[config.mk]
export PLATFORM = asap7
export DESIGN_NAME = fetch_subsystem
export DESIGN_NICKNAME = d
export VERILOG_FILES = /design/src/rtl/fetch_controller_pkg.sv /design/src/rtl/fetch_subsystem.sv /design/src/rtl/memoria_instrucoes.sv /design/src/rtl/fetch_controller.sv
export SDC_FILE = /design/constraint.sdc
export NUM_CORES = 1
export LEC_CHECK = 0
export BUFFER_PORTS_ARGS = -buffer_cell BUFx4_ASAP7_75t_R
export CAP_MARGIN = 0
export CORE_AREA = 1 1 23.9 24.1
export CORNER = BC
export CTS_BUF_LIST = BUFx2_ASAP7_75t_R BUFx4_ASAP7_75t_R BUFx8_ASAP7_75t_R
export DETAILED_ROUTE_END_ITERATION = 8
export DIE_AREA = 0 0 24.9 25.1
export HOLD_SLACK_MARGIN = 10.0
export MAX_ROUTING_LAYER = M5
export PLACE_DENSITY = 0.65
export SYNTH_ARGS = -nofsm -noshare
export SYNTH_HDL_FRONTEND = slang
export SYNTH_SLANG_ARGS = --single-unit
[constraint.sdc]
# times in ps, capacitances in fF
create_clock -name Clock -period 580 [get_ports Clock]
set_clock_uncertainty 15 [all_clocks]
set_input_delay 174 -clock Clock [delete_from_list [all_inputs] [get_ports Clock]]
set_output_delay 174 -clock Clock [all_outputs]
set_load 0.5 [all_outputs]
[src/rtl/fetch_controller_pkg.sv]
// Shared constants for the instruction fetch path: widths, FSM encoding and
// opcode values used when building test programs.
package fetch_controller_pkg;
  localparam int FC_ADDR_W = 4;
  localparam int FC_DATA_W = 16;

  typedef enum logic [1:0] {
    S_IDLE  = 2'd0,
    S_ISSUE = 2'd1,
    S_WAIT  = 2'd2,
    S_HOLD  = 2'd3
  } fetch_state_e;

  localparam logic [15:0] OP_NOP = 16'h0000;
  localparam logic [15:0] OP_ADD = 16'h4000;
  localparam logic [15:0] OP_SUB = 16'h6000;
  localparam logic [15:0] OP_LD  = 16'h8000;
  localparam logic [15:0] OP_ST  = 16'hA000;
endpackage

[src/rtl/fetch_subsystem.sv]
// Fetch controller bound to its instruction memory; the memory takes an
// active-high synchronous reset.
module fetch_subsystem
  import fetch_controller_pkg::*;
(
  input  logic                 Clock,
  input  logic                 Reset,
  input  logic                 Run,
  input  logic                 Load_valid,
  input  logic [FC_ADDR_W-1:0] Load_addr,
  input  logic [FC_DATA_W-1:0] Load_data,
  output logic                 Load_ready,
  input  logic                 Redirect,
  input  logic [FC_ADDR_W-1:0] Redirect_pc,
  output logic                 Instr_valid,
  input  logic                 Instr_ready,
  output logic [FC_DATA_W-1:0] Instr,
  output logic [FC_ADDR_W-1:0] Instr_pc
);

  logic [FC_ADDR_W-1:0] mem_address;
  logic                 mem_wren;
  logic [FC_DATA_W-1:0] mem_din;
  logic [FC_DATA_W-1:0] mem_q;

  fetch_controller u_fetch (
    .Clock       (Clock),
    .Reset       (Reset),
    .Run         (Run),
    .Load_valid  (Load_valid),
    .Load_addr   (Load_addr),
    .Load_data   (Load_data),
    .Load_ready  (Load_ready),
    .Redirect    (Redirect),
    .Redirect_pc (Redirect_pc),
    .Instr_valid (Instr_valid),
    .Instr_ready (Instr_ready),
    .Instr       (Instr),
    .Instr_pc    (Instr_pc),
    .Mem_address (mem_address),
    .Mem_wren    (mem_wren),
    .Mem_din     (mem_din),
    .Mem_q       (mem_q)
  );

  memoria_instrucoes u_mem (
    .Clock   (Clock),
    .Reset   (~Reset),
    .Address (mem_address),
    .Wren    (mem_wren),
    .Din     (mem_din),
    .Q       (mem_q)
  );

endmodule

[src/rtl/memoria_instrucoes.sv]
// 16x16 single-port synchronous instruction memory; Q is registered and
// returns the written data on a write cycle.
module memoria_instrucoes (
  input  logic        Clock,
  input  logic        Reset,
  input  logic [3:0]  Address,
  input  logic        Wren,
  input  logic [15:0] Din,
  output logic [15:0] Q
);

  logic [15:0] mem [16];

  always_ff @(posedge Clock) begin
    if (Wren) mem[Address] <= Din;
  end

  always_ff @(posedge Clock) begin
    if (Reset)     Q <= '0;
    else if (Wren) Q <= Din;
    else           Q <= mem[Address];
  end

endmodule

[src/rtl/fetch_controller.sv]
// Shares the single memory port between the program loader and instruction
// fetch; hides the one-cycle read latency behind a valid/ready output.
module fetch_controller
  import fetch_controller_pkg::*;
#(
  parameter int          ADDR_W   = FC_ADDR_W,
  parameter int          DATA_W   = FC_DATA_W,
  parameter int unsigned RESET_PC = 0
) (
  input  logic              Clock,
  input  logic              Reset,
  input  logic              Run,
  input  logic              Load_valid,
  input  logic [ADDR_W-1:0] Load_addr,
  input  logic [DATA_W-1:0] Load_data,
  output logic              Load_ready,
  input  logic              Redirect,
  input  logic [ADDR_W-1:0] Redirect_pc,
  output logic              Instr_valid,
  input  logic              Instr_ready,
  output logic [DATA_W-1:0] Instr,
  output logic [ADDR_W-1:0] Instr_pc,
  output logic [ADDR_W-1:0] Mem_address,
  output logic              Mem_wren,
  output logic [DATA_W-1:0] Mem_din,
  input  logic [DATA_W-1:0] Mem_q
);

  fetch_state_e      state, state_nxt;
  logic [ADDR_W-1:0] pc;
  logic [DATA_W-1:0] instr_q;
  logic [ADDR_W-1:0] instr_pc_q;
  logic              instr_valid_q;

  assign Load_ready  = (state == S_IDLE);
  assign Mem_wren    = (state == S_IDLE) & Load_valid;
  assign Mem_address = Mem_wren ? Load_addr : pc;
  assign Mem_din     = Load_data;

  assign Instr       = instr_q;
  assign Instr_pc    = instr_pc_q;
  assign Instr_valid = instr_valid_q;

  always_comb begin
    state_nxt = state;
    case (state)
      S_IDLE:  if (!Load_valid && Run) state_nxt = S_ISSUE;
      // a redirect during ISSUE simply re-issues at the new pc
      S_ISSUE: if (!Redirect) state_nxt = S_WAIT;
      S_WAIT:  state_nxt = Redirect ? (Run ? S_ISSUE : S_IDLE) : S_HOLD;
      S_HOLD:  if (Redirect || Instr_ready) state_nxt = Run ? S_ISSUE : S_IDLE;
      default: state_nxt = S_IDLE;
    endcase
  end

  always_ff @(posedge Clock or negedge Reset) begin
    if (!Reset) state <= S_IDLE;
    else        state <= state_nxt;
  end

  always_ff @(posedge Clock or negedge Reset) begin
    if (!Reset) begin
      pc            <= ADDR_W'(RESET_PC);
      instr_q       <= '0;
      instr_pc_q    <= '0;
      instr_valid_q <= 1'b0;
    end else begin
      if (Redirect)             pc <= Redirect_pc;
      else if (state == S_WAIT) pc <= pc + ADDR_W'(1);
      // Mem_q is only meaningful in WAIT; write-through data is never captured
      if (state == S_WAIT && !Redirect) begin
        instr_q    <= Mem_q;
        instr_pc_q <= pc;
      end
      instr_valid_q <= (state_nxt == S_HOLD);
    end
  end

endmodule

==> results.cfg, run 1 <==
[final_layout]
nets = 1574
antennaDiodeCount = 0
drive_gt1_share_pct = 32.2
final_core_util_pct = 42.0
syn_to_final_growth_pct = 6.41
n_fill_cell = 2434

[synth]
synthAdderAreaFrac_pct = 0
yosys.area_share.simple_pct = 20.1
synth_top_area_share_pct = 38.4
ys_warn_count = 1
synth_comb_area_leader = compound AO/OA/AOI/OAI gates
synth_most_common_cell = NAND2x1
avgSynthCellArea_um2 = 0.135
yosysSeqAreaShare_pct = 43.3
yosysTopAreaCell = DFFHQNx1
synth_seq_cells = 299
synth.area.top_cells = DFFHQNx1 (38%), NAND2x1 (13%), OA21x2 (11%)
ys.flop_type = DFFHQNx1
synth_cell_types = 36
post_synth_xor_area_fraction_pct = 0.233
syn_area_um2 = 207
synth_commonest_cells = NAND2x1 (308), DFFHQNx1 (272), OA21x2 (227)
synth_compound_area_share_pct = 28.8
synth_cells = 1531
async_reset_ff_share_pct = 9.03

[clock_network]
htree_num_levels = 2
clockRootBuffer = BUFx8
cts_hold_buf = 0
clockBufferDepth = 3
clk_latency_ps = 64
cts_buffers = 37
clk_pin_slew_ps = 12
cts_resized = 0
post-cts-setup-buffer-count = 0
clock-sinks = 299
cts_tree = built

[floorplanning]
initial_core_util_pct = 39.4
fp.dieH_um = 25.1
rows = 85
die_x_um = 24.9
boundaryPins = 52
core_area_um2 = 524
fp.dieArea_um2 = 625

[setup_path]
critPathArrivalTime_ps = 446
setup.worst_path.start_class = input port
required_ps = 620
worstSetupEndpointType = register
crit_type = input port to register
crit_buf_inv = 3
cp_max_fo = 27
cpLargestDelayFamily = buffers and inverters
crit_top_cell = BUFx3
r2r-start = u_fetch.pc[0]
cp_slowest_cell = BUFx3
worst-r2r-setup-slack_ps = 213
r2r_end = u_mem.Q[7]
startpoint = Load_valid
max_stage_delay_ps = 41
reg2regPathDepth = 8
crit_chain = BUFx4 -> NAND3x2 -> BUFx3 -> AOI21x1 -> BUFx3 -> NAND2x1 -> AO31x2 -> AO221x1 -> OA31x2

[place]
routabilityCongestion = 0.613
post-dp-hpwl_um = 2760
portBuffers = 51

[sta]
setup-tns-final_ps = 0
rsz0062_at_grt = no
finalSetupViolations = 0
fmax_ghz = 2.46
hold_violations = 0
min_period_ps = 407
finalCritPeriodShare_pct = 70.1
finalMaxSlewViolations = 0
tightest_slew_ps = 167
slew_headroom_pct = 47.8

[detailed_routing]
wl_per_cell_um = 2.51
via_per_inst = 7.66
drt-initial-drc-count = 263
firstDrtPassIters = 4
vias = 13300
drc = 0
ant_nets = 0
wl_um = 4380

[min_path]
hold_end = u_fetch.Instr[2]
whs_path_depth = 2
hp-class = register to register
hold_start = u_mem.Q[2]

[grt]
grt_usage_pct = 10.9
grt_max_degree = 66
grt_pass1_wl_um = 6630
grt_pass1_vias = 11700
grt.overflow.total = 0

[pwr]
ir_worst_vdd_mv = 3.83
leakage_nw = 131
power_density_mw_per_mm2 = 16000

[run]
cap_violations = 0

[outcome]
status = finished, final reports clean
## per-stage QoR
step | power, W | setup WS [ps] | area (µm²) | hold WS (ps) | cells
floorplan | 0.00267 | 202 | 208 | 25.5 | 1557
global placement | 0.00281 | 118 | 210 | 26.3 | 1675
detailed placement | 0.00282 | 116 | 210 | 25.9 | 1675
CTS | 0.00352 | 178 | 220 | 25.5 | 1742
global route | 0.00362 | 174 | 220 | 26.1 | 1742
finish | 0.00351 | 173 | 220 | 24.7 | 1742
## flip-flops by register name (all words and copies together) (netlist names)
| register | count |
|---|---|
| u_fetch.pc | 4 |
| u_fetch.Instr_valid | 1 |
| u_fetch.Instr_pc | 4 |
| u_mem.mem | 256 |
| u_mem.Q | 16 |
| u_fetch.Instr | 16 |
| u_fetch.state | 2 |
## cell usage in the layout (no fill, tap or decap), types with 22 or more instances in the layout
cell type,netlist,routed
NAND2x1,308,308
DFFHQNx1,272,272
OA21x2,227,227
INVx1,116,116
AO21x1,112,111
NOR2x1,101,101
OA211x2,67,67
BUFx8,0,51
BUFx4,0,51
AOI211x1,32,32
DFFASRHQNx1,27,27
TIEHIx1,1,27
BUFx3,22,22
## tightest hold or removal path: stages, from the launching register on
cell and delay, ps:
DFFHQNx1 36, NAND2x1 6, OA21x2 11
## kinds of logic after synthesis
logic type | after synthesis
other | 1
AOI/OAI and AO/OA | 517
buffers and inverters | 242
xor gates and xnor gates | 3
and+or+nand+nor | 469
DFF | 299
## where the power goes
group	total, W	switching [W]	internal [W]
registers	0.00155	0.000238	0.00131
logic	0.00125	0.000545	0.000700
clock network	0.000711	0.000290	0.000421
total	0.00351	0.00107	0.00244
## worst max-delay path by stage
stage                       end  slack (ps)  cells past startpoint
2_1_floorplan  u_mem.mem[9][10]         202                      9
4_1_cts              Load_ready         178                      2
5_1_grt        u_mem.mem[7][10]         174                      7
6_report             u_mem.Q[2]         173                      9
3_3_place_gp   u_mem.mem[7][10]         118                      7
3_5_place_dp    u_mem.mem[7][8]         116                      7
## final cells by class
| cell class | count | area, µm² | area share (%) |
|---|---|---|---|
| multi-input combinational | 989 | 102 | 46.2 |
| sequential | 299 | 89.6 | 40.7 |
| clock buffer | 61 | 9.65 | 4.39 |
| timing repair buffer | 74 | 7.28 | 3.31 |
| inverter | 116 | 5.07 | 2.31 |
| tap | 170 | 4.96 | 2.25 |
| tie | 27 | 1.18 | 0.537 |
| clock inverter | 6 | 0.627 | 0.285 |
## metal layers
layer  vias up  wire, µm  track usage (%)  share of wire [%]
M3         573      2150             17.1                 49
M6           0         0                -                  0
M7           -         0                -                  0
M2        7546      1810             19.8                 41
M5           0       103             1.80                2.4
M4          99       310             1.78                7.1
M1        5123         -                -                  -
Power figures use the tool's default switching activity.
==> inputs of run 2 (changes only) <==
- clock period: 580 -> 390 ps (I/O delays scaled with it)
==> results.cfg, run 2 (same netlist as run 1, synthesis figures left out) <==
[detailed_routing]
wl_um = 4540
ant_nets = 0
drt-initial-drc-count = 272
wl_per_cell_um = 2.57
drc = 0
vias = 13500
route.m3.wl_um = 2190
dr_wl_m4_um = 386
firstDrtPassIters = 4
via_per_inst = 7.63
m2Wirelength_um = 1860

[setup_path]
setup.worst_path.start_class = register
cp_max_fo = 13
worst-r2r-setup-slack_ps = 56
critPathArrivalTime_ps = 213
required_ps = 258
worstSetupEndpointType = primary output
crit_type = register to primary output

[sta]
finalMaxSlewViolations = 0
rsz0062_at_grt = no
fmax_ghz = 2.90
tightest_slew_ps = 126
min_period_ps = 345
setup-tns-final_ps = 0
finalSetupViolations = 0
finalCritPeriodShare_pct = 88.4
hold_violations = 0
slew_headroom_pct = 60.7

[floorplanning]
fp.dieArea_um2 = 625
die_x_um = 24.9
boundaryPins = 52
rows = 85
core_area_um2 = 524
fp.dieH_um = 25.1
initial_core_util_pct = 39.4

[final_layout]
largest_reg_flops = 256
final_common_cell = NAND2x1
nets = 1599
antennaDiodeCount = 0
syn_to_final_growth_pct = 7.61
drive_gt1_share_pct = 33.0
regMostFlops = u_mem.mem
mostFrequentLayoutCells = NAND2x1 (308), DFFHQNx1 (272), OA21x2 (227), INVx1 (117), AO21x1 (111)

[clock_network]
cts_hold_buf = 0
htree_num_levels = 2
clockBufferDepth = 3
post-cts-setup-buffer-count = 0
clock-sinks = 299
cts_tree = built
clk_pin_slew_ps = 11
cts_buffers = 36
cts_resized = 0
clockRootBuffer = BUFx8
clk_latency_ps = 63

[grt]
grt_max_degree = 52
grt.overflow.total = 0
grt_usage_pct = 11.2
grt_pass1_vias = 11900
grt_pass1_wl_um = 6760

[pwr]
ir_worst_vdd_mv = 5.19
power_density_mw_per_mm2 = 23200
total_power_w = 0.00516
leakage_nw = 136

[min_path]
hp-class = register to register

[run]
cap_violations = 0

[place]
routabilityCongestion = 0.604
portBuffers = 51
post-dp-hpwl_um = 2860

[outcome]
status = finished, final reports clean
## run 2: final timing paths
check / cells after the start / startpoint / end
min reg2reg: 2 / u_mem.Q[11] / u_fetch.Instr[11]
max reg2reg: 7 / u_fetch.state[1] / u_mem.Q[10]
max in group asynchronous: 1 / Reset / u_fetch.pc[3]
min in group asynchronous: 1 / Reset / u_fetch.Instr_pc[0]
max: 2 / u_fetch.state[1] / Load_ready
min: 2 / u_mem.Q[11] / u_fetch.Instr[11]
## run 2: stage by stage
stage	instances	hold slack, ps	util, %	cell area (µm²)	worst slack [ps]
final	1763	25.3	42.4	222	45.0
after global placement	1701	26.2	40.8	214	18.0
after CTS	1763	25.1	42.4	222	41.3
after global routing	1763	26.5	42.4	222	36.2
after detailed placement	1701	26.5	40.8	214	18.6
after floorplan	1557	25.5	-	208	69.4
## run 2: final cells by class
class	instances	area, µm²
clock buffer	59	8.54
clock inverter	3	0.190
fill	2507	302
inverter	116	5.07
multi-input combinational	989	102
sequential	299	89.6
tap	170	4.96
tie	27	1.18
timing repair buffer	100	11.3
## run 2: report_power, final
part | internal, W | switching, W
combinational | 0.00108 | 0.000823
clock | 0.000540 | 0.000413
sequential | 0.00196 | 0.000350
## run 2: layer usage
layer / part of all wire, % / GRT usage [%]
M7: 0 / -
M6: 0 / -
M5: 2.2 / 1.82
M4: 8.5 / 1.80
M3: 48 / 17.6
M2: 41 / 20.7
## run 2: critical path, cell delays in order, from the launching register on
cell and delay (ps):
DFFASRHQNx1 76, AND2x2 42, BUFx4 28
==> inputs of run 3 (changes only) <==
- ABC_AREA: not set -> 1
- CORE_AREA: 1 1 23.9 24.1 -> 1 1 24.6 24.8
- DIE_AREA: 0 0 24.9 25.1 -> 0 0 25.6 25.8
==> results.cfg, run 3 <==
[grt]
grt.overflow.total = 0
grt_pass1_wl_um = 7280
grt_usage_pct = 11.4
grt_max_degree = 49
grt_pass1_vias = 13200

[sta]
hold_violations = 0
setup-tns-final_ps = 0
fmax_ghz = 3.10
finalSetupViolations = 0
min_period_ps = 322
finalCritPeriodShare_pct = 82.6
tightest_slew_ps = 120
rsz0062_at_grt = no
finalMaxSlewViolations = 0
slew_headroom_pct = 62.6

[setup_path]
r2r_end = u_mem.mem[15][10]
critPathArrivalTime_ps = 362
r2r-start = u_fetch.state[0]
setup.worst_path.start_class = register
startpoint = u_fetch.state[0]
crit_type = register to register
cp_max_fo = 34
worstSetupEndpointType = register
worst-r2r-setup-slack_ps = 68
required_ps = 430
reg2regPathDepth = 8

[place]
dpl_cell_area_um2 = 229
portBuffers = 51
routabilityCongestion = 0.635
post-dp-hpwl_um = 3270

[pwr]
leakage_nw = 138
power_density_mw_per_mm2 = 23700
total_power_w = 0.00566
ir_worst_vdd_mv = 5.49

[synth]
synthAdderAreaFrac_pct = 0
yosysSeqAreaShare_pct = 40.6
synth_seq_cells = 299
yosys.area_share.simple_pct = 16.9
synth_most_common_cell = DFFHQNx1
yosysTopAreaCell = DFFHQNx1
synth.area.top_cells = DFFHQNx1 (36%), OAI21x1 (12%), NOR2x1 (9.9%)
post_synth_xor_area_fraction_pct = 0.0727
synth_comb_area_leader = compound AO/OA/AOI/OAI gates
ys_warn_count = 1
avgSynthCellArea_um2 = 0.124
ys.flop_type = DFFHQNx1
synth_cell_types = 25
async_reset_ff_share_pct = 9.03
synth_compound_area_share_pct = 32.7
synth_commonest_cells = DFFHQNx1 (272), NOR2x1 (249), INVx1 (247)
synth_top_area_share_pct = 35.9
synth_cells = 1780
syn_area_um2 = 221

[floorplanning]
rows = 87
core_area_um2 = 553
boundaryPins = 52
die_x_um = 25.6
fp.dieArea_um2 = 660
fp.dieH_um = 25.8
initial_core_util_pct = 39.9

[clock_network]
clockRootBuffer = BUFx8
clk_pin_slew_ps = 12
clock-sinks = 299
cts_hold_buf = 0
cts_resized = 0
cts_buffers = 36
clockBufferDepth = 3
clk_latency_ps = 63
htree_num_levels = 2
cts_tree = built
post-cts-setup-buffer-count = 0

[final_layout]
regMostFlops = u_mem.mem
nets = 1860
largest_reg_flops = 256
final_common_cell = DFFHQNx1
drive_gt1_share_pct = 17.6
stdcell_area_um2 = 239
mostFrequentLayoutCells = DFFHQNx1 (272), NOR2x1 (248), INVx1 (246), AO21x1 (235), OAI21x1 (225)
syn_to_final_growth_pct = 8.07
antennaDiodeCount = 0

[min_path]
hp-class = register to register
hold_end = u_fetch.pc[1]
hold_start = u_fetch.pc[1]
whs_path_depth = 1

[detailed_routing]
wl_um = 4760
drc = 0
via_per_inst = 7.34
firstDrtPassIters = 3
ant_nets = 0
wl_per_cell_um = 2.35
drt-initial-drc-count = 230
vias = 14900

[outcome]
status = finished, final reports clean

[run]
cap_violations = 0
==> run 3: cell families (layout without fill, tap and decap cells) <==
logic type / count (synthesis) / count (layout)
buffers and inverters: 385 / 431
other: 1 / 27
flip-flops: 299 / 299
AO/OA/AOI/OAI: 681 / 681
XOR/XNOR: 1 / 1
AND/OR/NAND/NOR: 413 / 413
==> run 3: layout make-up <==
cell class                 instances  area, µm²
inverter                         250       11.0
multi-input combinational       1095        110
clock buffer                      53       8.69
clock inverter                     7      0.481
tie                               27       1.18
sequential                       299       89.6
fill                            2712        315
timing repair buffer             121       12.7
tap                              174       5.07
==> run 3: worst max-delay path: stages, from the launching register on <==
cell and delay, ps:
DFFASRHQNx1 58, NAND2x2 25, NOR2x2 20, BUFx3 37, AND3x1 52, NAND2x2 27
BUFx6f 27, NAND2x1 11, OA21x2 17
==> run 3: routing by layer <==
metal	routed length, µm	GRT usage, %	vias up
M1	-	-	5759
M2	2040	22.3	8316
M3	2240	17.1	707
M4	383	1.66	88
M5	90	1.65	0
M6	0	-	0
M7	0	-	-
==> run 3: stage by stage <==
step,utilization (%),hold WS (ps),setup WS [ps],std cells
2_1_floorplan,-,26.0,72.2,1806
3_3_place_gp,41.5,28.2,13.9,1966
3_5_place_dp,41.5,28.2,11.9,1966
4_1_cts,43.1,28.7,72.2,2026
5_1_grt,43.1,29.9,58.0,2026
6_report,43.1,28.7,67.8,2026
==> run 3: worst max-delay path by stage <==
stage | to | cells past startpoint
after CTS | u_mem.mem[15][10] | 8
final | u_mem.mem[15][10] | 8
after global placement | u_mem.mem[15][14] | 9
after detailed placement | u_mem.mem[15][10] | 9
after global routing | u_mem.mem[4][7] | 10
after floorplan | u_mem.Q[6] | 12
==> run 3: power breakdown <==
part	switching, W	internal, W
sequential	0.000226	0.00210
clock	0.000428	0.000572
combinational	0.00137	0.000964
